This run uses the ASAP7 PDK with modified .lib files. The gates' delay, capacitance and power values were changed, so the results differ from those of the original ASAP7. The other PDK files (.lef, .gds, wire RC) are unchanged.

## src/rtl/mage_hwlp_sequencer.sv

```systemverilog
// Hardware-loop sequencer: steps an N_LP-deep loop nest as an odometer (loop 0 innermost)
// and broadcasts the current IV vector every II cycles, honouring stalls.
module mage_hwlp_sequencer #(
    parameter int unsigned N_LP       = 4,
    parameter int unsigned NBIT_LP_IV = 8,
    parameter int unsigned NBIT_II    = 4
) (
    input  logic                         clk_i,
    input  logic                         rst_i,
    input  logic                         cfg_we_i,
    input  logic [$clog2(N_LP)-1:0]      cfg_lp_idx_i,
    input  logic [3*NBIT_LP_IV-1:0]      cfg_vars_i,
    input  logic [$clog2(N_LP):0]        cfg_n_lp_i,
    input  logic [NBIT_II-1:0]           cfg_ii_i,
    input  logic                         start_i,
    input  logic                         stall_i,
    output logic [N_LP*NBIT_LP_IV-1:0]   ivs_o,
    output logic                         iv_valid_o,
    output logic                         last_o,
    output logic                         busy_o,
    output logic                         done_o
);
    localparam int unsigned W    = NBIT_LP_IV;
    localparam int unsigned NLPW = $clog2(N_LP) + 1;

    typedef enum logic [1:0] {S_IDLE, S_RUN, S_DONE} state_e;

    state_e              state_q, state_d;
    logic [W-1:0]        cfg_iv_q  [N_LP];
    logic [W-1:0]        cfg_fv_q  [N_LP];
    logic [W-1:0]        cfg_inc_q [N_LP];
    logic [W-1:0]        iv_q [N_LP];
    logic [W-1:0]        iv_d [N_LP];
    logic [NLPW-1:0]     n_lp_q, n_lp_d;
    logic [NBIT_II-1:0]  ii_q, ii_d;
    logic [NBIT_II-1:0]  ii_cnt_q, ii_cnt_d;

    logic [NLPW-1:0]     n_lp_sel;
    logic [NBIT_II-1:0]  ii_sel;
    logic                empty;
    logic [N_LP-1:0]     active;
    logic [N_LP-1:0]     wrap;
    logic [W:0]          nxt [N_LP];
    logic                last_all;
    logic                valid;
    logic                carry;

    always_ff @(posedge clk_i or posedge rst_i) begin
        if (rst_i) begin
            for (int unsigned k = 0; k < N_LP; k++) begin
                cfg_iv_q[k]  <= '0;
                cfg_fv_q[k]  <= '0;
                cfg_inc_q[k] <= '0;
            end
        end else if (cfg_we_i && state_q == S_IDLE && 32'(cfg_lp_idx_i) < N_LP) begin
            cfg_iv_q[cfg_lp_idx_i]  <= cfg_vars_i[3*W-1:2*W];
            cfg_fv_q[cfg_lp_idx_i]  <= cfg_vars_i[2*W-1:W];
            cfg_inc_q[cfg_lp_idx_i] <= cfg_vars_i[W-1:0];
        end
    end

    always_ff @(posedge clk_i or posedge rst_i) begin
        if (rst_i) begin
            state_q  <= S_IDLE;
            n_lp_q   <= '0;
            ii_q     <= '0;
            ii_cnt_q <= '0;
            for (int unsigned k = 0; k < N_LP; k++) iv_q[k] <= '0;
        end else begin
            state_q  <= state_d;
            n_lp_q   <= n_lp_d;
            ii_q     <= ii_d;
            ii_cnt_q <= ii_cnt_d;
            for (int unsigned k = 0; k < N_LP; k++) iv_q[k] <= iv_d[k];
        end
    end

    // Per-loop step arithmetic is one bit wider than the IVs so iv+inc never wraps.
    always_comb begin
        n_lp_sel = (cfg_n_lp_i > NLPW'(N_LP)) ? NLPW'(N_LP) : cfg_n_lp_i;
        ii_sel   = (cfg_ii_i == '0) ? NBIT_II'(1) : cfg_ii_i;
        empty    = (n_lp_sel == '0);
        last_all = 1'b1;
        for (int unsigned k = 0; k < N_LP; k++) begin
            if (NLPW'(k) < n_lp_sel && cfg_iv_q[k] >= cfg_fv_q[k]) empty = 1'b1;
            active[k] = (NLPW'(k) < n_lp_q);
            nxt[k]    = {1'b0, iv_q[k]} +
                        ((cfg_inc_q[k] == '0) ? (W+1)'(1) : {1'b0, cfg_inc_q[k]});
            wrap[k]   = (nxt[k] >= {1'b0, cfg_fv_q[k]});
            if (active[k] && !wrap[k]) last_all = 1'b0;
        end
    end

    always_comb begin
        state_d  = state_q;
        n_lp_d   = n_lp_q;
        ii_d     = ii_q;
        ii_cnt_d = ii_cnt_q;
        iv_d     = iv_q;
        valid    = 1'b0;
        carry    = 1'b1;
        case (state_q)
            S_IDLE: begin
                if (start_i) begin
                    n_lp_d   = n_lp_sel;
                    ii_d     = ii_sel;
                    ii_cnt_d = '0;
                    for (int unsigned k = 0; k < N_LP; k++) iv_d[k] = cfg_iv_q[k];
                    state_d  = empty ? S_DONE : S_RUN;
                end
            end
            S_RUN: begin
                valid = (ii_cnt_q == '0) && !stall_i;
                if (!stall_i)
                    ii_cnt_d = (ii_cnt_q == ii_q - NBIT_II'(1)) ? '0 : ii_cnt_q + NBIT_II'(1);
                if (valid) begin
                    if (last_all) begin
                        state_d = S_DONE;
                    end else begin
                        for (int unsigned k = 0; k < N_LP; k++) begin
                            if (active[k] && carry) begin
                                if (wrap[k]) begin
                                    iv_d[k] = cfg_iv_q[k];
                                end else begin
                                    iv_d[k] = nxt[k][W-1:0];
                                    carry   = 1'b0;
                                end
                            end
                        end
                    end
                end
            end
            S_DONE:  state_d = S_IDLE;
            default: state_d = S_IDLE;
        endcase
    end

    always_comb begin
        for (int unsigned k = 0; k < N_LP; k++) ivs_o[k*W +: W] = iv_q[k];
        iv_valid_o = valid;
        last_o     = valid && last_all;
        busy_o     = (state_q != S_IDLE);
        done_o     = (state_q == S_DONE);
    end

endmodule
```

## config.mk

```make
export PLATFORM = asap7
export DESIGN_NAME = mage_hwlp_sequencer
export DESIGN_NICKNAME = d
export VERILOG_FILES = /design/src/rtl/mage_hwlp_sequencer.sv
export SDC_FILE = /design/constraint.sdc
export NUM_CORES = 1
export LEC_CHECK = 0
export BC_NLDM_LIB_FILES = /design/modified/asap7sc7p5t_AO_RVT_FF_nldm_211120.lib /design/modified/asap7sc7p5t_INVBUF_RVT_FF_nldm_220122.lib /design/modified/asap7sc7p5t_OA_RVT_FF_nldm_211120.lib /design/modified/asap7sc7p5t_SIMPLE_RVT_FF_nldm_211120.lib /design/modified/asap7sc7p5t_SEQ_RVT_FF_nldm_220123.lib
export BUFFER_PORTS_ARGS = -buffer_cell BUFx4_ASAP7_75t_R
export CORE_ASPECT_RATIO = 0.5
export CORE_MARGIN = 2
export CORE_UTILIZATION = 62
export CORNER = BC
export CTS_BUF_LIST = BUFx16f_ASAP7_75t_R
export DETAILED_ROUTE_END_ITERATION = 6
export PLACE_DENSITY = 0.91
export SLEW_MARGIN = 20
export SYNTH_ARGS = -nofsm -noshare
export SYNTH_HDL_FRONTEND = slang
export SYNTH_SLANG_ARGS = --single-unit
```

## constraint.sdc

```tcl
# times in ps, capacitances in fF
create_clock -name clk_i -period 710 [get_ports clk_i]
set_clock_uncertainty 20 [all_clocks]
set_input_delay 213 -clock clk_i [delete_from_list [all_inputs] [get_ports clk_i]]
set_output_delay 213 -clock clk_i [all_outputs]
set_load 5 [all_outputs]
```

## asap7_excerpts/config.mk

```make
# Excerpt of asap7/config.mk
# A value set with ?= is a default, which the design's own settings replace.
export DONT_USE_CELLS          = *x1p*_ASAP7* *xp*_ASAP7*
export DONT_USE_CELLS          += SDF* ICG*
export IO_PLACER_H             ?= M4
export IO_PLACER_V             ?= M5
export MIN_ROUTING_LAYER       ?= M2
export MIN_CLK_ROUTING_LAYER   ?= M4
export MAX_ROUTING_LAYER       ?= M7
```

## asap7_excerpts/tech.lef

```lef
# Excerpt of asap7/lef/asap7_tech_1x_201209.lef
LAYER M2
  TYPE ROUTING ;
  DIRECTION HORIZONTAL ;
  WIDTH 0.018 ;
  PITCH 0.045 0.036 ;
END M2
LAYER M3
  TYPE ROUTING ;
  DIRECTION VERTICAL ;
  PITCH 0.036 ;
  WIDTH 0.018 ;
END M3
LAYER M4
  TYPE ROUTING ;
  DIRECTION HORIZONTAL ;
  PITCH 0.048 ;
  WIDTH 0.024 ;
END M4
LAYER M5
  TYPE ROUTING ;
  DIRECTION VERTICAL ;
  PITCH 0.048 ;
  WIDTH 0.024 ;
END M5
LAYER M6
  TYPE ROUTING ;
  DIRECTION HORIZONTAL ;
  PITCH 0.064 ;
  WIDTH 0.032 ;
END M6
LAYER M7
  TYPE ROUTING ;
  DIRECTION VERTICAL ;
  PITCH 0.064 ;
  WIDTH 0.032 ;
  TYPE ROUTING ;
  DIRECTION VERTICAL ;
END M7
# Excerpt of asap7/lef/asap7sc7p5t_28_R_1x_220121a.lef
SITE asap7sc7p5t
  CLASS CORE ;
  SIZE 0.054 BY 0.270 ;
END asap7sc7p5t
```

## asap7_excerpts/setRC.tcl

```tcl
# Excerpt of asap7/setRC.tcl
# Resistance in kohm and capacitance in fF, per um of wire. Final timing uses extracted values instead.
set_layer_rc -layer M2 -resistance 4.62311E-02 -capacitance 1.84542E-01
set_layer_rc -layer M3 -resistance 3.63251E-02 -capacitance 1.53955E-01
set_layer_rc -layer M4 -resistance 2.03083E-02 -capacitance 1.89434E-01
set_layer_rc -layer M5 -resistance 1.93005E-02 -capacitance 1.71593E-01
set_layer_rc -layer M6 -resistance 1.18619E-02 -capacitance 1.76146E-01
set_layer_rc -layer M7 -resistance 1.25311E-02 -capacitance 1.47030E-01
set_wire_rc -signal -resistance 3.23151E-02 -capacitance 1.73323E-01
set_wire_rc -clock -resistance 5.13971E-02 -capacitance 1.44549E-01
```

## asap7_excerpts/modified/cells.lib

```liberty
/* Modified .lib (not the original ASAP7 values) */
/* An excerpt, not the whole library; the values are the modified ones that the flow read. Cells:
   for some kinds of gate, the type with the most instances after synthesis (run 1). Some cells of
   the worst setup path after synthesis (run 1) are included. Delay tables are given for some arcs
   of that path, cut to the rows and columns near its slews and loads. Where several tables fit an
   arc's edges, the slowest sets its delay; tables that set no delay on this path are left out. The
   other tables are samples, cut to their first index points. Units and nominal conditions, the same
   in each file, are given once. Other cells, attributes and tables are omitted. */
/* /design/modified/asap7sc7p5t_AO_RVT_FF_nldm_211120.lib (modified) */
library (asap7sc7p5t_AO_RVT_FF_nldm_211120) {
  delay_model : table_lookup;
  capacitive_load_unit (1,ff);
  leakage_power_unit : "1pW";
  time_unit : "1ps";
  voltage_unit : "1V";
  input_threshold_pct_fall : 50;
  input_threshold_pct_rise : 50;
  nom_voltage : 0.77;
  output_threshold_pct_fall : 50;
  output_threshold_pct_rise : 50;
  slew_lower_threshold_pct_fall : 10;
  slew_lower_threshold_pct_rise : 10;
  slew_upper_threshold_pct_fall : 90;
  slew_upper_threshold_pct_rise : 90;
  lu_table_template (delay_template_7x7_x1) {
    variable_1 : input_net_transition;
    variable_2 : total_output_net_capacitance;
  }
  cell (AO21x1_ASAP7_75t_R) {
    area : 0.08748;
    leakage_power () {
      value : 138.606;
    }
    pin (Y) {
      direction : output;
      function : "(A1 * A2) + (B)";
      max_capacitance : 46.08;
    }
    pin (A1) {
      direction : input;
      capacitance : 0.917612;
      rise_capacitance : 0.917612;
      fall_capacitance : 0.905164;
    }
    pin (A2) {
      direction : input;
      capacitance : 0.938576;
      rise_capacitance : 0.938576;
      fall_capacitance : 0.938321;
    }
    pin (B) {
      direction : input;
      capacitance : 0.939005;
      rise_capacitance : 0.927691;
      fall_capacitance : 0.939005;
    }
  }
  cell (AO31x2_ASAP7_75t_R) {
    area : 0.23328;
    pin (Y) {
      direction : output;
      function : "(A1 * A2 * A3) + (B)";
      max_capacitance : 92.16;
      timing () {
        related_pin : "A1";
        timing_sense : positive_unate;
        timing_type : combinational;
        cell_fall (delay_template_7x7_x1) {
          index_1 ("5, 10");
          index_2 ("1.44, 2.88");
          values ( \
            "10.76, 12.5605", \
            "11.6811, 13.4623" \
          );
        }
      }
    }
    pin (A1) {
      direction : input;
      capacitance : 1.83018;
      rise_capacitance : 1.80596;
      fall_capacitance : 1.83018;
    }
    pin (A2) {
      direction : input;
      capacitance : 1.71335;
      rise_capacitance : 1.71335;
      fall_capacitance : 1.71092;
    }
    pin (A3) {
      direction : input;
      capacitance : 1.69845;
      rise_capacitance : 1.69845;
      fall_capacitance : 1.69612;
    }
    pin (B) {
      direction : input;
      capacitance : 1.47404;
      rise_capacitance : 1.47404;
      fall_capacitance : 1.47303;
    }
  }
}
/* /design/modified/asap7sc7p5t_INVBUF_RVT_FF_nldm_220122.lib (modified) */
library (asap7sc7p5t_INVBUF_RVT_FF_nldm_211120) {
  lu_table_template (delay_template_7x7_x1) {
    variable_1 : input_net_transition;
    variable_2 : total_output_net_capacitance;
  }
  cell (BUFx2_ASAP7_75t_R) {
    area : 0.0729;
    leakage_power () {
      value : 109.593;
    }
    pin (Y) {
      direction : output;
      function : "A";
      max_capacitance : 92.16;
    }
    pin (A) {
      direction : input;
      capacitance : 0.848252;
      rise_capacitance : 0.848252;
      fall_capacitance : 0.847758;
    }
  }
  cell (BUFx3_ASAP7_75t_R) {
    area : 0.08748;
    pin (Y) {
      direction : output;
      function : "A";
      max_capacitance : 92.16;
      timing () {
        related_pin : "A";
        timing_sense : positive_unate;
        timing_type : combinational;
        cell_fall (delay_template_7x7_x1) {
          index_1 ("5, 10");
          index_2 ("5.76, 11.52");
          values ( \
            "14.8519, 19.1698", \
            "16.2994, 20.619" \
          );
        }
      }
    }
    pin (A) {
      direction : input;
      capacitance : 1.01946;
      rise_capacitance : 1.01925;
      fall_capacitance : 1.01946;
    }
  }
  cell (INVx1_ASAP7_75t_R) {
    area : 0.04374;
    leakage_power () {
      value : 64.9062;
    }
    pin (Y) {
      direction : output;
      function : "!A";
      max_capacitance : 46.08;
      timing () {
        related_pin : "A";
        timing_sense : negative_unate;
        timing_type : combinational;
        cell_rise (delay_template_7x7_x1) {
          index_1 ("10, 20, 40");
          index_2 ("1.44, 2.88, 5.76, 11.52");
          values ( \
            "7.98289, 11.4553, 18.3709, 32.0952", \
            "10.5147, 14.6276, 21.5469, 35.2276", \
            "14.0014, 19.511, 27.8538, 41.7514" \
          );
        }
      }
    }
    pin (A) {
      direction : input;
      capacitance : 0.875156;
      rise_capacitance : 0.875108;
      fall_capacitance : 0.875156;
    }
  }
}
/* /design/modified/asap7sc7p5t_OA_RVT_FF_nldm_211120.lib (modified) */
library (asap7sc7p5t_OA_RVT_FF_nldm_211120) {
  lu_table_template (delay_template_7x7_x1) {
    variable_1 : input_net_transition;
    variable_2 : total_output_net_capacitance;
  }
  power_lut_template (power_template_7x7_x1) {
    variable_1 : input_transition_time;
    variable_2 : total_output_net_capacitance;
  }
  cell (OA21x2_ASAP7_75t_R) {
    area : 0.10206;
    leakage_power () {
      value : 153.911;
    }
    pin (Y) {
      direction : output;
      function : "(A1 * B) + (A2 * B)";
      max_capacitance : 92.16;
      internal_power () {
        related_pin : "B";
        when : "(!A1 * A2)";
        rise_power (power_template_7x7_x1) {
          index_1 ("5, 10, 20");
          index_2 ("1.44, 2.88");
          values ( \
            "0.119394, 0.124919", \
            "0.11615, 0.121308", \
            "0.113534, 0.117226" \
          );
        }
      }
    }
    pin (A1) {
      direction : input;
      capacitance : 0.69256;
      rise_capacitance : 0.683334;
      fall_capacitance : 0.69256;
    }
    pin (A2) {
      direction : input;
      capacitance : 0.726309;
      rise_capacitance : 0.726309;
      fall_capacitance : 0.726232;
    }
    pin (B) {
      direction : input;
      capacitance : 0.71268;
      rise_capacitance : 0.71268;
      fall_capacitance : 0.704762;
    }
  }
  cell (OAI21x1_ASAP7_75t_R) {
    area : 0.11664;
    pin (Y) {
      direction : output;
      function : "(!A1 * !A2) + (!B)";
      max_capacitance : 46.08;
      timing () {
        related_pin : "B";
        timing_sense : negative_unate;
        timing_type : combinational;
        when : "(!A1 * A2)";
        cell_fall (delay_template_7x7_x1) {
          index_1 ("5, 10, 20, 40");
          index_2 ("0.72, 1.44");
          values ( \
            "5.45278, 6.75574", \
            "6.61649, 7.96216", \
            "8.21945, 9.97806", \
            "10.2894, 12.5854" \
          );
        }
      }
    }
    pin (A1) {
      direction : input;
      capacitance : 1.38792;
      rise_capacitance : 1.38792;
      fall_capacitance : 1.37191;
    }
    pin (A2) {
      direction : input;
      capacitance : 1.20839;
      rise_capacitance : 1.20692;
      fall_capacitance : 1.20839;
    }
    pin (B) {
      direction : input;
      capacitance : 1.54436;
      rise_capacitance : 1.54366;
      fall_capacitance : 1.54436;
    }
  }
}
/* /design/modified/asap7sc7p5t_SIMPLE_RVT_FF_nldm_211120.lib (modified) */
library (asap7sc7p5t_SIMPLE_RVT_FF_nldm_250407) {
  lu_table_template (delay_template_7x7) {
    variable_1 : input_net_transition;
    variable_2 : total_output_net_capacitance;
  }
  power_lut_template (power_template_7x7) {
    variable_1 : input_transition_time;
    variable_2 : total_output_net_capacitance;
  }
  cell (AND2x4_ASAP7_75t_R) {
    area : 0.1458;
    pin (Y) {
      direction : output;
      function : "(A * B)";
      max_capacitance : 184.32;
      timing () {
        related_pin : "B";
        timing_sense : positive_unate;
        timing_type : combinational;
        cell_fall (delay_template_7x7) {
          index_1 ("10, 20, 40");
          index_2 ("5.76, 11.52, 23.04");
          values ( \
            "16.9308, 20.6589, 27.4949", \
            "19.9942, 23.7392, 30.5814", \
            "24.6807, 28.537, 35.428" \
          );
        }
      }
    }
    pin (A) {
      direction : input;
      capacitance : 1.13957;
      rise_capacitance : 1.13957;
      fall_capacitance : 1.11674;
    }
    pin (B) {
      direction : input;
      capacitance : 1.09817;
      rise_capacitance : 1.09622;
      fall_capacitance : 1.09817;
    }
  }
  cell (AND3x1_ASAP7_75t_R) {
    area : 0.08748;
    cell_leakage_power : 58.6789;
    leakage_power () {
      value : 58.6789;
    }
    pin (Y) {
      direction : output;
      function : "(A * B * C)";
      max_capacitance : 46.08;
    }
    pin (A) {
      direction : input;
      capacitance : 0.659855;
      rise_capacitance : 0.658946;
      fall_capacitance : 0.659855;
    }
    pin (B) {
      direction : input;
      capacitance : 0.618571;
      rise_capacitance : 0.618571;
      fall_capacitance : 0.607289;
    }
    pin (C) {
      direction : input;
      capacitance : 0.651871;
      rise_capacitance : 0.651871;
      fall_capacitance : 0.639813;
    }
  }
  cell (MAJx2_ASAP7_75t_R) {
    area : 0.13122;
    cell_leakage_power : 251.528;
    leakage_power () {
      value : 251.528;
    }
    pin (Y) {
      direction : output;
      function : "(A * B) + (A * C) + (B * C)";
      max_capacitance : 92.16;
      timing () {
        related_pin : "B";
        timing_sense : positive_unate;
        timing_type : combinational;
        when : "(!A * C)";
        cell_rise (delay_template_7x7) {
          index_1 ("10, 20");
          index_2 ("1.44, 2.88, 5.76");
          values ( \
            "23.1305, 26.1562, 31.3411", \
            "26.4471, 29.4519, 34.6325" \
          );
        }
      }
    }
    pin (A) {
      direction : input;
      capacitance : 0.660089;
      rise_capacitance : 0.660089;
      fall_capacitance : 0.659783;
    }
    pin (B) {
      direction : input;
      capacitance : 1.2507;
      rise_capacitance : 1.23965;
      fall_capacitance : 1.2507;
    }
    pin (C) {
      direction : input;
      capacitance : 1.07706;
      rise_capacitance : 1.07451;
      fall_capacitance : 1.07706;
    }
  }
  cell (NAND2x1_ASAP7_75t_R) {
    area : 0.08748;
    cell_leakage_power : 85.4367;
    leakage_power () {
      value : 85.4367;
    }
    pin (Y) {
      direction : output;
      function : "(!A) + (!B)";
      max_capacitance : 46.08;
      timing () {
        related_pin : "A";
        timing_sense : negative_unate;
        timing_type : combinational;
        cell_rise (delay_template_7x7) {
          index_1 ("5, 10, 20");
          index_2 ("0.72, 1.44, 2.88");
          values ( \
            "10.5467, 13.2698, 18.563", \
            "12.7758, 15.5152, 20.8444", \
            "16.7202, 19.9796, 25.519" \
          );
        }
      }
      internal_power () {
        related_pin : "B";
        rise_power (power_template_7x7) {
          index_1 ("5, 10, 20");
          index_2 ("0.72, 1.44, 2.88");
          values ( \
            "0.240863, 0.263341, 0.283908", \
            "0.219681, 0.239183, 0.261867", \
            "0.212193, 0.223859, 0.239511" \
          );
        }
      }
    }
    pin (A) {
      direction : input;
      capacitance : 1.64005;
      rise_capacitance : 1.64005;
      fall_capacitance : 1.58887;
    }
    pin (B) {
      direction : input;
      capacitance : 1.64244;
      rise_capacitance : 1.63999;
      fall_capacitance : 1.64244;
    }
  }
  cell (NOR2x1_ASAP7_75t_R) {
    area : 0.08748;
    cell_leakage_power : 88.076;
    leakage_power () {
      value : 88.076;
    }
    pin (Y) {
      direction : output;
      function : "(!A * !B)";
      max_capacitance : 46.08;
      timing () {
        related_pin : "B";
        timing_sense : negative_unate;
        timing_type : combinational;
        cell_fall (delay_template_7x7) {
          index_1 ("10, 20, 40, 80");
          index_2 ("2.88, 5.76");
          values ( \
            "18.4914, 28.4885", \
            "22.9471, 33.0916", \
            "29.4109, 41.9745", \
            "38.0121, 54.6568" \
          );
        }
      }
    }
    pin (A) {
      direction : input;
      capacitance : 1.40538;
      rise_capacitance : 1.35805;
      fall_capacitance : 1.40538;
    }
    pin (B) {
      direction : input;
      capacitance : 1.42441;
      rise_capacitance : 1.42441;
      fall_capacitance : 1.42188;
    }
  }
  cell (OR2x2_ASAP7_75t_R) {
    area : 0.08748;
    cell_leakage_power : 181.558;
    leakage_power () {
      value : 181.558;
    }
    pin (Y) {
      direction : output;
      function : "(A) + (B)";
      max_capacitance : 92.16;
    }
    pin (A) {
      direction : input;
      capacitance : 0.665978;
      rise_capacitance : 0.651353;
      fall_capacitance : 0.665978;
    }
    pin (B) {
      direction : input;
      capacitance : 0.663569;
      rise_capacitance : 0.663569;
      fall_capacitance : 0.662906;
    }
  }
  cell (OR3x1_ASAP7_75t_R) {
    area : 0.08748;
    pin (Y) {
      direction : output;
      function : "(A) + (B) + (C)";
      max_capacitance : 46.08;
      timing () {
        related_pin : "B";
        timing_sense : positive_unate;
        timing_type : combinational;
        cell_fall (delay_template_7x7) {
          index_1 ("10, 20");
          index_2 ("0.72, 1.44, 2.88");
          values ( \
            "17.4363, 19.636, 23.2937", \
            "19.3283, 21.5262, 25.1917" \
          );
        }
      }
    }
    pin (A) {
      direction : input;
      capacitance : 0.758286;
      rise_capacitance : 0.758286;
      fall_capacitance : 0.756862;
    }
    pin (B) {
      direction : input;
      capacitance : 0.711297;
      rise_capacitance : 0.697694;
      fall_capacitance : 0.711297;
    }
    pin (C) {
      direction : input;
      capacitance : 0.749671;
      rise_capacitance : 0.734469;
      fall_capacitance : 0.749671;
    }
  }
  cell (TIEHIx1_ASAP7_75t_R) {
    area : 0.04374;
    cell_leakage_power : 1.03782;
    leakage_power () {
      value : 1.03782;
    }
    pin (H) {
      direction : output;
      function : "1";
    }
  }
  cell (XNOR2x2_ASAP7_75t_R) {
    area : 0.16038;
    cell_leakage_power : 143.559;
    leakage_power () {
      value : 143.559;
    }
    pin (Y) {
      direction : output;
      function : "(A * B) + (!A * !B)";
      max_capacitance : 92.16;
    }
    pin (A) {
      direction : input;
      capacitance : 1.14717;
      rise_capacitance : 1.14038;
      fall_capacitance : 1.14717;
    }
    pin (B) {
      direction : input;
      capacitance : 1.0752;
      rise_capacitance : 1.0752;
      fall_capacitance : 0.97331;
    }
  }
  cell (XOR2x2_ASAP7_75t_R) {
    area : 0.16038;
    pin (Y) {
      direction : output;
      function : "(A * !B) + (!A * B)";
      max_capacitance : 92.16;
      timing () {
        related_pin : "B";
        timing_sense : non_unate;
        timing_type : combinational;
        cell_rise (delay_template_7x7) {
          index_1 ("40, 80");
          index_2 ("2.88, 5.76, 11.52");
          values ( \
            "52.3813, 58.9904, 70.8871", \
            "61.9414, 68.5631, 80.4645" \
          );
        }
      }
    }
    pin (A) {
      direction : input;
      capacitance : 1.05558;
      rise_capacitance : 0.973842;
      fall_capacitance : 1.05558;
    }
    pin (B) {
      direction : input;
      capacitance : 1.14664;
      rise_capacitance : 1.14664;
      fall_capacitance : 1.13971;
    }
  }
}
/* /design/modified/asap7sc7p5t_SEQ_RVT_FF_nldm_220123.lib (modified) */
library (asap7sc7p5t_SEQ_RVT_FF_nldm_220123) {
  lu_table_template (delay_template_7x7) {
    variable_1 : input_net_transition;
    variable_2 : total_output_net_capacitance;
  }
  power_lut_template (passive_power_template_7x1) {
    variable_1 : input_transition_time;
  }
  cell (DFFASRHQNx1_ASAP7_75t_R) {
    area : 0.37908;
    leakage_power () {
      value : 204.018;
    }
    pin (QN) {
      direction : output;
      function : "IQN";
      max_capacitance : 46.08;
      timing () {
        related_pin : "CLK";
        timing_sense : non_unate;
        timing_type : rising_edge;
        cell_fall (delay_template_7x7) {
          index_1 ("5, 10");
          index_2 ("2.88, 5.76, 11.52, 23.04");
          values ( \
            "65.4592, 78.9459, 100.696, 139.522", \
            "67.6123, 81.0949, 102.844, 141.637" \
          );
        }
      }
    }
    pin (CLK) {
      direction : input;
      capacitance : 0.69435;
      rise_capacitance : 0.69435;
      fall_capacitance : 0.694082;
      internal_power () {
        when : "(!D * !RESETN * !SETN * !QN)";
        rise_power (passive_power_template_7x1) {
          index_1 ("5, 10");
          values ( \
            "0.25422, 0.250542" \
          );
        }
      }
    }
    pin (D) {
      direction : input;
      capacitance : 0.860332;
      rise_capacitance : 0.860332;
      fall_capacitance : 0.856305;
    }
    pin (RESETN) {
      direction : input;
      capacitance : 1.10801;
      rise_capacitance : 1.10801;
      fall_capacitance : 1.10442;
    }
    pin (SETN) {
      direction : input;
      capacitance : 1.60695;
      rise_capacitance : 1.60371;
      fall_capacitance : 1.60695;
    }
    ff (IQN,IQNN) {
      clear : "!SETN";
      clocked_on : "CLK";
      next_state : "!D";
      preset : "!RESETN";
    }
  }
}
```

# results with the modified .lib
---- Yosys cells after proc, flatten, opt, wreduce, memory -nomap -nowiden ----
Index checks and enable logic that the tools add are counted.
word-level totals
  register bits after elaboration ......... 141
  input bits .............................. 38
  word-level logic and storage cells ...... 151
operators by class
  add/subtract/negate cells ............... 6
  order comparisons ....................... 19
  equality and inequality tests ........... 12
  mux-type cells .......................... 56
  bitwise operators ....................... 1
  reduce and logical (&&, ||, !) cells .... 37
operators with widths
  operator                                            number
  2-to-1 mux 8 bit                                    13
  bitwise mux 32 bit                                  3
  2-to-1 mux 32 bit                                   3
  one-hot mux 32 bit (2 select lines)                 1
  adder 8 x 8 -> 9 bit                                4
  >= comparator 9 x 8 -> 1 bit                        4
  >= comparator 8 bit                                 4
  zero test 8 bit                                     4
  2-to-1 mux 1 bit                                    24
  AND reduction 5 bit                                 4
  != test 2 bit (second input constant)               9
  demux 8 bit (select 2 bit)                          1
  2-to-1 mux 4 bit                                    4
  logical AND 1 bit                                   15
  < comparator 1 x 3 -> 1 bit (first input constant)  4
  < comparator 2 x 3 -> 1 bit (first input constant)  4
  zero test 4 bit                                     2
  2-to-1 mux 2 bit                                    4
  one-hot mux 4 bit (2 select lines)                  1
  AND reduction 3 bit                                 2
  zero test 1 bit                                     5
  adder 4 x 1 -> 4 bit (second input constant)        1
  equality test 4 bit                                 1
  one-hot mux 2 bit (2 select lines)                  1
  12 further kinds                                    13

---- Depth between registers and ports, before layout ----
Gate-level depths: netlist (run 1).
  depth in word-level cells ............... 28
  depth in mapped cells ................... 18
  depth with buffers taken out ............ 16

---- Worst setup path before layout (run 1) ----
OpenSTA, ideal clock, no wires.
  path type ............................... register to output
  start ................................... reg cfg_inc_q[18] (netlist name)
  end ..................................... out last_o
  arrival ................................. 464.6 ps
  data required time ...................... 477.0 ps
  path slack .............................. 12.4 ps
  stages on the path, launching flop included .. 17
  path through ............................ DFFASRHQNx1 AND3x1 AOI21x1 NOR2x1 FAx1 XOR2x2 XNOR2x2 MAJx2 OAI21x1 MAJx2 AO211x2 AO31x2 BUFx3 AND2x4 OR3x1 OR3x1 INVx1
on the way
  longest elaborated chain between the ends .. 10
RTL lines
  element                             RTL line  source
  from (decl)                         31        logic [W-1:0] cfg_inc_q [N_LP];
  from (signal, indexed assignment)   58        cfg_inc_q[cfg_lp_idx_i] <= cfg_vars_i[W-1:0];
  zero test 8 bit                     88        ((cfg_inc_q[k] == '0) ? (W+1)'(1) : {1'b0, cfg_inc_q[k]});
  2-to-1 mux 8 bit (*)                88
  adder 8 x 8 -> 9 bit (*)            87        nxt[k] = {1'b0, iv_q[k]} +
  >= comparator 9 x 8 -> 1 bit (*)    89        wrap[k] = (nxt[k] >= {1'b0, cfg_fv_q[k]});
  zero test 1 bit (*)                 90        if (active[k] && !wrap[k]) last_all = 1'b0;
  logical AND 1 bit (*)               90
  2-to-1 mux 1 bit (*) (3 in series)  90
  logical AND 1 bit (*)               141       last_o = valid && last_all;
  to (decl)                           19        output logic last_o,
Every way passes the cells marked *; elsewhere a longest branch is shown, timed or not.

---- Worst setup path after layout (run 1) ----
  start ................................... reg cfg_inc_q[22] (netlist name)
  end ..................................... out last_o
Same word-level chain as after synthesis.

---- The excerpt's cells in the synthesized netlist (run 1) ----
cells by type
  cell              number  area (µm²)
  DFFASRHQNx1       141     53.450
  OA21x2            122     12.451
  NAND2x1           117     10.235
  INVx1             112     4.899
  AO21x1            80      6.998
  AND3x1            49      4.287
  NOR2x1            39      3.412
  MAJx2             38      4.986
  BUFx2             38      2.770
  XNOR2x2           27      4.330
  OR2x2             22      1.925
  XOR2x2            20      3.208
  OAI21x1           20      2.333
  OR3x1             17      1.487
  AO31x2            5       1.166
  BUFx3             5       0.437
  AND2x4            1       0.146
  TIEHIx1           1       0.044
  other types (33)  229     30.224
  all cells         1083    148.789

---- Cell delays on the worst setup path before layout (run 1) ----
OpenSTA, ideal clock, no wires.
launch
  path type ............................... register to output
  clock arrival at the launching flip-flop .. 0.0 ps
arcs
  cell         timing arc  transitions  input slew (ps)  load (fF)  arc delay (ps)  arrival at the output (ps)
  DFFASRHQNx1  CLK->QN     rise->fall   0.0              7.20       82.2            82.2
  AND3x1       C->Y        fall->fall   65.9             3.73       30.8            113.0
  AOI21x1      A2->Y       fall->rise   20.8             3.48       15.1            128.2
  NOR2x1       B->Y        rise->fall   23.5             2.92       24.2            152.4
  FAx1         CI->CON     fall->rise   32.3             2.22       34.9            187.2
  XOR2x2       B->Y        rise->rise   51.8             3.05       55.6            242.8
  XNOR2x2      B->Y        rise->rise   21.8             2.18       38.3            281.1
  MAJx2        B->Y        rise->rise   17.7             1.54       25.9            307.0
  OAI21x1      B->Y        rise->fall   12.3             1.08       7.7             314.7
  MAJx2        C->Y        fall->fall   9.2              1.40       24.1            338.8
  AO211x2      A2->Y       fall->fall   10.2             1.83       15.5            354.3
  AO31x2       A1->Y       fall->fall   7.3              1.96       11.8            366.1
  BUFx3        A->Y        fall->fall   6.7              9.65       18.2            384.4
  AND2x4       B->Y        fall->fall   17.1             6.57       19.6            404.0
  OR3x1        B->Y        fall->fall   11.4             1.48       20.0            424.0
  OR3x1        C->Y        fall->fall   10.8             2.42       22.6            446.5
  INVx1        A->Y        fall->rise   14.6             5.00       18.0            464.6
end of the path
  arrival ................................. 464.6 ps
  data required time ...................... 477.0 ps
  path slack .............................. 12.4 ps

# results with the modified .lib
==> qor.yml, run 1 <==
status: "finished, final reports clean"
cp_max_fo: 3
grt_max_degree: 50
crit_path_start_kind: "flop"
post-route-util_pct: 75.53
io_buffer_count: 73
rows: 39
synthDominantCellAreaShare_pct: 35.92
p_clk_share_pct: 14.5
numCtsBuffers: 17
synth_top_area_cell: "DFFASRHQNx1"
dp_hpwl_um: 2624
via_per_inst: 8.351
slew_viol_final: 0
num_io_pins: 74
cp.required_ps: 477
clk_latency_ps: 57
grt_pass1_wl_um: 5697
synth_seq_area_share_pct: 35.92
root_buffer: "BUFx16f"
avgSynthCellArea_um2: 0.1374
ant_nets: 0
synth.distinct_cells: 51
synthTopCellsByCount: "DFFASRHQNx1, OA21x2, NAND2x1"
peakVddDrop_uv: 7954
powerDensity_nw_per_um2: 16980
power.internal_mw: 1.333
firstDrtPassIters: 4
vias: 11780
post_drt_wl_per_cell_um: 2.622
fmax_mhz: 1414
worst_ep_arrival_time_ps: 474
synthArstFlopShare_pct: 100.0
num-nets-final: 1363
ys.warnings.count: 1
crit_end: "last_o"
rsz0062_at_grt: "yes"
p_switching_mw: 1.614
synth_seq_cells: 141
holdWs_ps: 40.04
drtIter0Drc: 391
crit_type: "flop to output pin"
dieArea_um2: 387.4
worst_r2r_startpoint: "cfg_inc_q[3]$_DFFE_PP0P_"
reg2reg_slack_ps: 141
cts-hold-fix-buffers: 0
route.detailed.drc: 0
htreeDepth: 4
hp-class: "flop to flop"
swShare_pct: 54.76
grt_use_total_pct: 11.35
r2r-end: "ivs_o[18]$_DFFE_PP0P_"
p_leak_nw: 129.2
core-area_um2: 229.7
drt_wl_total_um: 3699
max_slew_margin_pct: 33.89
combPwrFrac_pct: 64.6
endpoint_kind: "output pin"
gp_congestion: 0.6009
synthToLayoutAreaGrowth_pct: 16.62
drive_above_1_share_pct: 36.91
synth_flop_cell: "DFFASRHQNx1"
setup_viol: 0
maxCapViolCount: 0
pwr-share-seq_pct: 20.9
grt_pass1_vias: 10490
synth_area_leaders: "DFFASRHQNx1, OA21x2, NAND2x1"
clock_sinks: 141
worst_pin_slew_ps: 211.5
die_h_um: 14.95
overflow: 0
syn_inst: 1083
initial_core_util_pct: 64.77
finalHoldViolCount: 0
cts_buffer_depth: 2
fp.dieW_um: 25.91
cp-startpoint: "cfg_inc_q[22]$_DFFE_PP0P_"
post-route-period-util_pct: 99.63
diodes: 0
synth.cell_area_um2: 148.8
cts_tree: "done"
stdcell_count: 1411
clkTransAtPathRegs_ps: 11
place_inst: 1360
finalCriticalPeriod_ps: 707.4
r2r_cells: 17
post-synth-top-count-cell: "DFFASRHQNx1"
## final cells by class
| cell class | instances | area (um^2) |
|---|---|---|
| clock buffer | 17 | 5.453 |
| clock inverter | 15 | 2.406 |
| fill | 979 | 56.21 |
| sequential | 141 | 53.45 |
| multi-input combinational | 780 | 86.59 |
| tie | 141 | 6.167 |
| tap | 78 | 2.274 |
| timing repair buffer | 127 | 12.25 |
| inverter | 112 | 4.928 |
## metal layers
| metal | wire (um) | GRT usage, % |
|---|---|---|
| M2 | 1133 | 26.17 |
| M3 | 1814 | 22.69 |
| M4 | 648 | 3.875 |
| M5 | 100 | 2.735 |
| M6 | 1 | 0 |
| M7 | 1 | 0 |
## flip-flops by register name (all words and copies together) (netlist names)
register and flops:
cfg_iv_q 32, cfg_inc_q 32, n_lp_q 3, ii_q 4
cfg_fv_q 32, state_q 2, ii_cnt_q 4, ivs_o 32
## cell families after synthesis
family | Yosys count | share of synthesized area, %
and+or+nand+nor | 338 | 21.20
xor gates and xnor gates | 51 | 5.537
AOI/OAI and AO/OA | 348 | 27.30
DFF | 141 | 35.92
other | 1 | 0.02940
buffers and inverters | 161 | 5.977
adders and majority gates | 43 | 4.037
## metrics by stage
step	total power, mW	setup TNS, ps	cell area, um^2	setup WS [ps]
3_5_place_dp	2.423	0	163.9	33.32
5_1_grt	3.021	-8.808	173.5	-8.808
6_report	2.947	0	173.5	2.602
4_1_cts	2.916	-1.802	173.5	-1.802
3_3_place_gp	2.391	0	163.9	42.86
2_1_floorplan	2.179	0	154.9	12.44
## worst min path at each step
stage,from,endpoint,slack (ps),cells past startpoint
after CTS,cfg_iv_q[1]$_DFFE_PP0P_,cfg_iv_q[1]$_DFFE_PP0P_,39,1
after detailed placement,cfg_iv_q[1]$_DFFE_PP0P_,cfg_iv_q[1]$_DFFE_PP0P_,39,1
after global placement,cfg_iv_q[1]$_DFFE_PP0P_,cfg_iv_q[1]$_DFFE_PP0P_,38,1
after floorplan,cfg_iv_q[1]$_DFFE_PP0P_,cfg_iv_q[1]$_DFFE_PP0P_,35,1
final,cfg_iv_q[1]$_DFFE_PP0P_,cfg_iv_q[1]$_DFFE_PP0P_,40,1
after global routing,cfg_iv_q[1]$_DFFE_PP0P_,cfg_iv_q[1]$_DFFE_PP0P_,41,1
## power by group through the flow
stage               clock (mW)  combinational (mW)  sequential [mW]
finish                   0.427                1.90            0.617
global route             0.437                1.96            0.625
floorplan                    0                1.57            0.611
global placement             0                1.78            0.611
CTS                      0.426                1.88            0.612
detailed placement           0                1.81            0.616
## worst max-delay path: stages (launching register included)
cell	delay [ps]
DFFASRHQNx1	62
AND4x2	25
AOI21x1	12
NOR2x1	24
FAx1	35
XOR2x2	51
XNOR2x2	36
MAJx2	24
OAI21x1	9
MAJx2	27
AO211x2	16
AO31x2	13
AND2x4	15
OR3x1	21
OR3x1	22
INVx1	10
BUFx4f	14
## what timing repair did
action	in CTS	in global routing
endpoints found under the hold margin	0	0
gates resized for setup	6	0
pin swaps	20	1
setup buffers	19	0
gates cloned	0	0
endpoints found under the setup margin	1	1
## cell usage in the layout (no fill, tap or decap), types with 3 or more instances in the layout
cell / Yosys / final
AND2x2: 39 / 39
MAJx2: 38 / 38
AO21x1: 80 / 79
AO221x1: 6 / 6
AOI22x1: 4 / 4
BUFx16f: 0 / 17
INVx1: 112 / 111
OR2x2: 22 / 22
OAI21x1: 20 / 20
AO32x1: 10 / 10
OR5x1: 6 / 6
BUFx3: 5 / 53
NAND3x1: 3 / 3
NOR2x1: 39 / 39
DFFASRHQNx1: 141 / 141
XNOR2x2: 27 / 27
AND5x1: 5 / 5
OR4x1: 13 / 13
AOI21x1: 29 / 29
BUFx4: 0 / 72
AO22x1: 9 / 9
XNOR2x1: 3 / 3
INVx6: 0 / 3
OR3x1: 17 / 17
OA211x2: 15 / 15
FAx1: 5 / 5
NAND2x1: 117 / 115
AOI211x1: 9 / 9
OA22x2: 8 / 8
AO211x2: 6 / 6
AO31x2: 5 / 5
AND4x1: 18 / 16
XOR2x2: 20 / 20
NAND2x2: 2 / 4
OA21x2: 122 / 122
INVx5: 0 / 5
TIEHIx1: 1 / 141
OAI22x1: 8 / 8
AND3x1: 49 / 47
OA31x2: 8 / 8
(Power assumes the default switching activity.)
==> run 2, diff against run 1 <==
--- a/config.mk
+++ b/config.mk
@@ -13,6 +13,7 @@
 export CORNER = BC
 export CTS_BUF_LIST = BUFx16f_ASAP7_75t_R
 export DETAILED_ROUTE_END_ITERATION = 6
+export GPL_TIMING_DRIVEN = 0
 export PLACE_DENSITY = 0.91
 export SLEW_MARGIN = 20
 export SYNTH_ARGS = -nofsm -noshare
==> constraint.sdc (replaced) <==
# times in ps, capacitances in fF
create_clock -name clk_i -period 690 [get_ports clk_i]
set_clock_uncertainty 20 [all_clocks]
set_input_delay 207 -clock clk_i [delete_from_list [all_inputs] [get_ports clk_i]]
set_output_delay 207 -clock clk_i [all_outputs]
set_load 5 [all_outputs]
# results with the modified .lib
==> run 2 against run 1 <==
The flow now finishes with violations (negative setup slack). Clock power decreased by 5.6%. Design area increased by 1.7%. Setup slack got worse by 18 ps. Combinational power increased by 6%.
==> qor.yml, run 2 (synthesis results as in run 1) <==
status: "complete, but fails checks"  # was finished, final reports clean
violations: "negative setup slack"
clk_latency_ps: 52  # was 57 ps
rows: 39  # unchanged
mostFrequentLayoutCells: "DFFASRHQNx1, TIEHIx1, OA21x2"  # unchanged
vias: 11830  # was 11.78k
via_per_inst: 8.151  # was 8.351
ant_nets: 0  # unchanged
numCtsBuffers: 17  # unchanged
hp-class: "flop to flop"  # unchanged
cp.required_ps: 463  # was 477 ps
dr_wl_m3_um: 1769  # was 1814 um
io_buffer_count: 73  # unchanged
m2_length_um: 1129  # was 1133 um
clkTransAtPathRegs_ps: 11  # about the same
drive_above_1_share_pct: 38.75  # was 36.91%
rsz0062_at_grt: "yes"  # unchanged
powerDensity_nw_per_um2: 17150  # was 16980 nW/um^2
crit_type: "flop to output pin"  # unchanged
crit_path_start_kind: "flop"  # unchanged
grt_max_degree: 42  # was 50
dieArea_um2: 387.4  # unchanged
setup_viol: 1  # was 0
die_h_um: 14.95  # unchanged
design_area_um2: 176.4  # was 173.5 um^2
finalHoldViolCount: 0  # unchanged
route.detailed.drc: 0  # unchanged
worst_pin_slew_ps: 132.1  # was 211.5 ps
firstDrtPassIters: 4  # unchanged
post-route-period-util_pct: 102.2
clock_sinks: 141  # unchanged
fin_ws_ps: -15.18  # was 2.602 ps
fmax_mhz: 1418
max_slew_margin_pct: 58.73  # was 33.89%
grt_pass1_wl_um: 5653  # was 5697 um
num_io_pins: 74  # unchanged
grt_pass1_vias: 10300  # was 10.49k
root_buffer: "BUFx16f"  # unchanged
synthToLayoutAreaGrowth_pct: 18.56  # was 16.62%
cp_max_fo: 3  # unchanged
dp_hpwl_um: 2721  # was 2624 um
maxCapViolCount: 0  # unchanged
diodes: 0  # unchanged
slew_viol_final: 0  # unchanged
placed_area_um2: 165.9  # was 163.9 um^2
initial_core_util_pct: 64.77  # unchanged
cts_buffer_depth: 2  # unchanged
drtIter0Drc: 339  # was 391
dr_wl_m4_um: 690  # was 648 um
gp_congestion: 0.6092  # was 0.6009
n_fill_cell: 1023  # was 979
htreeDepth: 4  # unchanged
p_leak_nw: 133.4  # was 129.2 nW
cts_tree: "done"  # unchanged
cts-hold-fix-buffers: 0  # unchanged
overflow: 0  # unchanged
holdWs_ps: 40.59  # was 40.04 ps
grt_use_total_pct: 11.30  # was 11.35%
num-nets-final: 1404  # was 1363
drt_wl_total_um: 3684  # was 3699 um
peakVddDrop_uv: 7509  # was 7954 uV
post_drt_wl_per_cell_um: 2.539  # was 2.622 um
finalCriticalPeriod_ps: 705.2
endpoint_kind: "output pin"  # unchanged
core-area_um2: 229.7  # unchanged
worst_ep_arrival_time_ps: 478  # was 474 ps
fp.dieW_um: 25.91  # unchanged
==> run 2: metrics by stage <==
| step | power (mW) | util [%] | setup slack (ps) | cells | setup TNS (ps) |
|---|---|---|---|---|---|
| after floorplan | 2.242 | - | 1.971 | 1223 | 0 |
| final | 3.026 | 76.79 | -15.18 | 1451 | -15.18 |
| after CTS | 2.984 | 76.58 | -17.11 | 1447 | -17.11 |
| after global routing | 3.107 | 76.79 | -23.63 | 1451 | -23.63 |
| after detailed placement | 2.490 | 72.20 | -39.15 | 1377 | -39.15 |
| after global placement | 2.461 | 71.67 | -35.04 | 1374 | -35.04 |
==> run 2: layer usage <==
layer,vias to the layer above,track usage [%]
M5,2,2.447
M3,1156,22.11
M6,0,0
M1,4177,-
M4,112,3.707
M2,6380,26.99
M7,-,0
==> run 2: what timing repair did <==
item / in CTS / in global routing
pin swaps: 18 / 9
resized for setup: 12 / 3
setup endpoints to repair: 1 / 1
hold endpoints to repair: 0 / 0
setup buffers: 41 / 4
==> run 2: area by class of cell <==
type | count | area (um^2) | share of cell area (%)
multi-input cells | 780 | 86.63 | 49.11
clock buffers | 17 | 5.453 | 3.091
repair buffers | 121 | 12.60 | 7.141
clock inverters | 14 | 1.006 | 0.5703
well taps | 78 | 2.274 | 1.289
flip-flops and latches | 141 | 53.45 | 30.30
inverters | 112 | 4.928 | 2.794
tie cells | 141 | 6.167 | 3.496
plain buffers | 47 | 3.893 | 2.207
==> run 2: final timing paths <==
path,start,end,slack (ps),depth (start not counted)
max reg2reg,cfg_inc_q[6]$_DFFE_PP0P_,ivs_o[28]$_DFFE_PP0P_,153,18
min,n_lp_q[1]$_DFFE_PP0P_,n_lp_q[1]$_DFFE_PP0P_,41,1
min reg2reg,n_lp_q[1]$_DFFE_PP0P_,n_lp_q[1]$_DFFE_PP0P_,41,1
max in group asynchronous,rst_i,ivs_o[14]$_DFFE_PP0P_,388,4
max,cfg_inc_q[22]$_DFFE_PP0P_,last_o,-15,17
min in group asynchronous,rst_i,ivs_o[21]$_DFFE_PP0P_,148,2
==> run 2: critical path, stage by stage, from the launching register on <==
cell and delay (ps):
DFFASRHQNx1 57, BUFx3 15, AND4x2 31, AOI21x1 13
NOR2x2 20, FAx1 30, XOR2x2 49, XNOR2x2 37
MAJx2 24, OAI21x1 8, MAJx2 25, AO211x2 16
AO31x2 13, AND2x4 15, OR3x1 21, OR3x1 22
INVx1 10, BUFx4f 15
==> run 2: power by group <==
group	internal [mW]	switching [mW]
Combinational	0.776	1.23
Sequential	0.408	0.209
Clock	0.208	0.196
==> run 3, diff against run 2 <==
--- a/config.mk
+++ b/config.mk
@@ -7,14 +7,16 @@
 export LEC_CHECK = 0
 export BC_NLDM_LIB_FILES = /design/modified/asap7sc7p5t_AO_RVT_FF_nldm_211120.lib /design/modified/asap7sc7p5t_INVBUF_RVT_FF_nldm_220122.lib /design/modified/asap7sc7p5t_OA_RVT_FF_nldm_211120.lib /design/modified/asap7sc7p5t_SIMPLE_RVT_FF_nldm_211120.lib /design/modified/asap7sc7p5t_SEQ_RVT_FF_nldm_220123.lib
 export BUFFER_PORTS_ARGS = -buffer_cell BUFx4_ASAP7_75t_R
+export CELL_PAD_IN_SITES_DETAIL_PLACEMENT = 0
+export CELL_PAD_IN_SITES_GLOBAL_PLACEMENT = 1
 export CORE_ASPECT_RATIO = 0.5
 export CORE_MARGIN = 2
-export CORE_UTILIZATION = 62
+export CORE_UTILIZATION = 54
 export CORNER = BC
 export CTS_BUF_LIST = BUFx16f_ASAP7_75t_R
 export DETAILED_ROUTE_END_ITERATION = 6
 export GPL_TIMING_DRIVEN = 0
-export PLACE_DENSITY = 0.91
+export PLACE_DENSITY = 0.95
 export SLEW_MARGIN = 20
 export SYNTH_ARGS = -nofsm -noshare
 export SYNTH_HDL_FRONTEND = slang
==> constraint.sdc (replaced) <==
# times in ps, capacitances in fF
create_clock -name clk_i -period 895 [get_ports clk_i]
set_clock_uncertainty 20 [all_clocks]
set_input_delay 268.5 -clock clk_i [delete_from_list [all_inputs] [get_ports clk_i]]
set_output_delay 268.5 -clock clk_i [all_outputs]
set_load 5 [all_outputs]
# results with the modified .lib
==> run 3 against run 2 <==
The flow now finishes without violations. Die area rose by 12%. Critical endpoint unchanged. Worst hold slack worse by 0.27 ps. Sequential power fell by 18%. Register-to-register slack better by 140 ps. Non-clock buffer count fell by 43. Clock power shrank 21%.
==> qor.yml, run 3 (synthesis results as in run 1) <==
worst_pin_slew_ps: 133.2  # was 132.1 ps
initial_core_util_pct: 56.11  # was 64.77%
stdcell_count: 1415  # was 1451
synthToLayoutAreaGrowth_pct: 16.16  # was 18.56%
fmax_mhz: 1157
reg2reg_slack_ps: 289  # was 153 ps
drtIter0Drc: 335  # was 339
route.detailed.drc: 0  # unchanged
dieArea_um2: 432.4  # was 387.4 um^2
cts_resized: 0  # was 12
cp_max_fo: 10  # was 3
cts_tree: "done"  # unchanged
io_buffer_count: 73  # unchanged
crit_type: "flop to output pin"  # unchanged
peakVddDrop_uv: 5026  # was 7509 uV
finalSetupTns_ps: 0  # was -15.18 ps
num-nets-final: 1361  # was 1404
p_leak_nw: 129.6  # was 133.4 nW
gp_congestion: 0.6003  # was 0.6092
firstDrtPassIters: 4  # unchanged
slew_viol_final: 0  # unchanged
setup_viol: 0  # was 1
fp.dieW_um: 27.47  # was 25.91 um
clock_sinks: 141  # unchanged
powerDensity_nw_per_um2: 13050  # was 17150 nW/um^2
dp_hpwl_um: 2736  # was 2721 um
cts_buffer_depth: 2  # unchanged
holdWs_ps: 40.32  # was 40.59 ps
hold_depth: 1  # unchanged
root_buffer: "BUFx16f"  # unchanged
via_per_inst: 8.111  # was 8.151
numCtsBuffers: 17  # unchanged
r2r-end: "ivs_o[18]$_DFFE_PP0P_"  # was ivs_o[28]$_DFFE_PP0P_
cts_setup_buffers: 0  # was 41
n_fill_cell: 1319  # was 1023
endpoint_kind: "output pin"  # unchanged
die_h_um: 15.74  # was 14.95 um
clk_latency_ps: 56  # was 52 ps
min_from: "n_lp_q[1]$_DFFE_PP0P_"  # unchanged
grt_pass1_wl_um: 5451  # was 5653 um
dr_wl_m4_um: 587  # was 690 um
crit_path_start_kind: "flop"  # unchanged
ant_nets: 0  # unchanged
worst_r2r_startpoint: "cfg_inc_q[21]$_DFFE_PP0P_"  # was cfg_inc_q[6]$_DFFE_PP0P_
clkTransAtPathRegs_ps: 12  # was 11 ps
cp.required_ps: 607  # was 463 ps
hp-class: "flop to flop"  # unchanged
cp-startpoint: "cfg_inc_q[21]$_DFFE_PP0P_"  # was cfg_inc_q[22]$_DFFE_PP0P_
rows: 42  # was 39
r2r_cells: 16  # was 18
vias: 11480  # was 11.83k
grt_use_total_pct: 9.893  # was 11.30%
dr_wl_m3_um: 1628  # was 1769 um
overflow: 0  # unchanged
worst_ep_arrival_time_ps: 576  # was 478 ps
max_slew_margin_pct: 58.39  # was 58.73%
grt_max_degree: 43  # was 42
m2_length_um: 1275  # was 1129 um
post-route-period-util_pct: 96.54
drt_wl_total_um: 3582  # was 3684 um
hold_end: "n_lp_q[1]$_DFFE_PP0P_"  # unchanged
core-area_um2: 265.2  # was 229.7 um^2
post_drt_wl_per_cell_um: 2.531  # was 2.539 um
grt_pass1_vias: 9999  # was 10.30k
place_inst: 1383  # was 1377
rsz0062_at_grt: "no"  # was yes
mostFrequentLayoutCells: "DFFASRHQNx1, TIEHIx1, OA21x2"  # unchanged
status: "finished, final reports clean"  # was complete, but fails checks
num_io_pins: 74  # unchanged
cts-hold-fix-buffers: 0  # unchanged
finalHoldViolCount: 0  # unchanged
htreeDepth: 4  # unchanged
maxCapViolCount: 0  # unchanged
drive_above_1_share_pct: 36.21  # was 38.75%
finalCriticalPeriod_ps: 864.0
diodes: 0  # unchanged
[run 3: cell count changes in the layout (fill, tap and decap cells not counted), moves of 2 or more]
cell / before / now
INVx3: 2 / 5
AND3x1: 47 / 49
INVx2: 5 / 2
BUFx3: 53 / 5
NOR2x2: 2 / 0
AND3x2: 2 / 0
AND4x2: 3 / 0
AO22x2: 2 / 0
AO22x1: 7 / 9
AND4x1: 15 / 18
NOR2x1: 37 / 39
BUFx2: 33 / 38
[run 3: layout make-up]
| type | count | area (um^2) | share of cell area [%] |
|---|---|---|---|
| inverters | 112 | 4.928 | 2.851 |
| clock inverters | 15 | 1.225 | 0.7086 |
| well taps | 84 | 2.449 | 1.417 |
| repair buffers | 76 | 8.763 | 5.070 |
| clock buffers | 17 | 5.453 | 3.155 |
| flip-flops and latches | 141 | 53.45 | 30.93 |
| plain buffers | 49 | 3.995 | 2.311 |
| tie cells | 141 | 6.167 | 3.568 |
| multi-input cells | 780 | 86.40 | 49.99 |
[run 3: how the worst max path moves through the flow]
| stage | end | slack [ps] | cells past startpoint |
|---|---|---|---|
| 2_1_floorplan | last_o | 142 | 16 |
| 3_3_place_gp | last_o | 105 | 17 |
| 3_5_place_dp | last_o | 100 | 17 |
| 4_1_cts | last_o | 39 | 17 |
| 5_1_grt | last_o | 19 | 17 |
| 6_report | last_o | 31 | 17 |
[run 3: through the flow]
stage,area (um^2),power [mW],worst slack (ps),util [%]
3_3_place_gp,164.8,1.908,105.1,62.16
4_1_cts,172.8,2.247,39.30,65.18
3_5_place_dp,166.2,1.923,100.2,62.66
5_1_grt,172.8,2.328,18.73,65.18
6_report,172.8,2.256,30.98,65.18
2_1_floorplan,154.9,1.728,141.9,-
[run 3: worst max-delay path, stage by stage (launching register included)]
cell and delay [ps]:
DFFASRHQNx1 90, AND4x1 33, AOI21x1 17, NOR2x1 30, FAx1 39, XOR2x2 59
XNOR2x2 41, MAJx2 26, OAI21x1 8, MAJx2 25, AO211x2 16, AO31x2 13
BUFx3 19, AND2x4 22, OR3x1 22, OR3x1 23, INVx1 9, BUFx4 19
[run 3: layer usage]
layer | vias up | share of wire [%] | global-route usage (%)
M2 | 6330 | 36 | 23.69
M7 | - | 0 | 0
M3 | 953 | 45 | 18.52
M4 | 101 | 16 | 4.138
M1 | 4091 | - | -
M5 | 2 | 2.5 | 2.019
M6 | 0 | 0.028 | 0
[run 3: power breakdown]
group / total [mW] / leakage, nW / switching (mW) / internal, mW
logic: 1.43 / 102 / 0.886 / 0.545
registers: 0.506 / 18.5 / 0.192 / 0.314
clock network: 0.319 / 8.74 / 0.157 / 0.162
total: 2.26 / 130 / 1.23 / 1.02
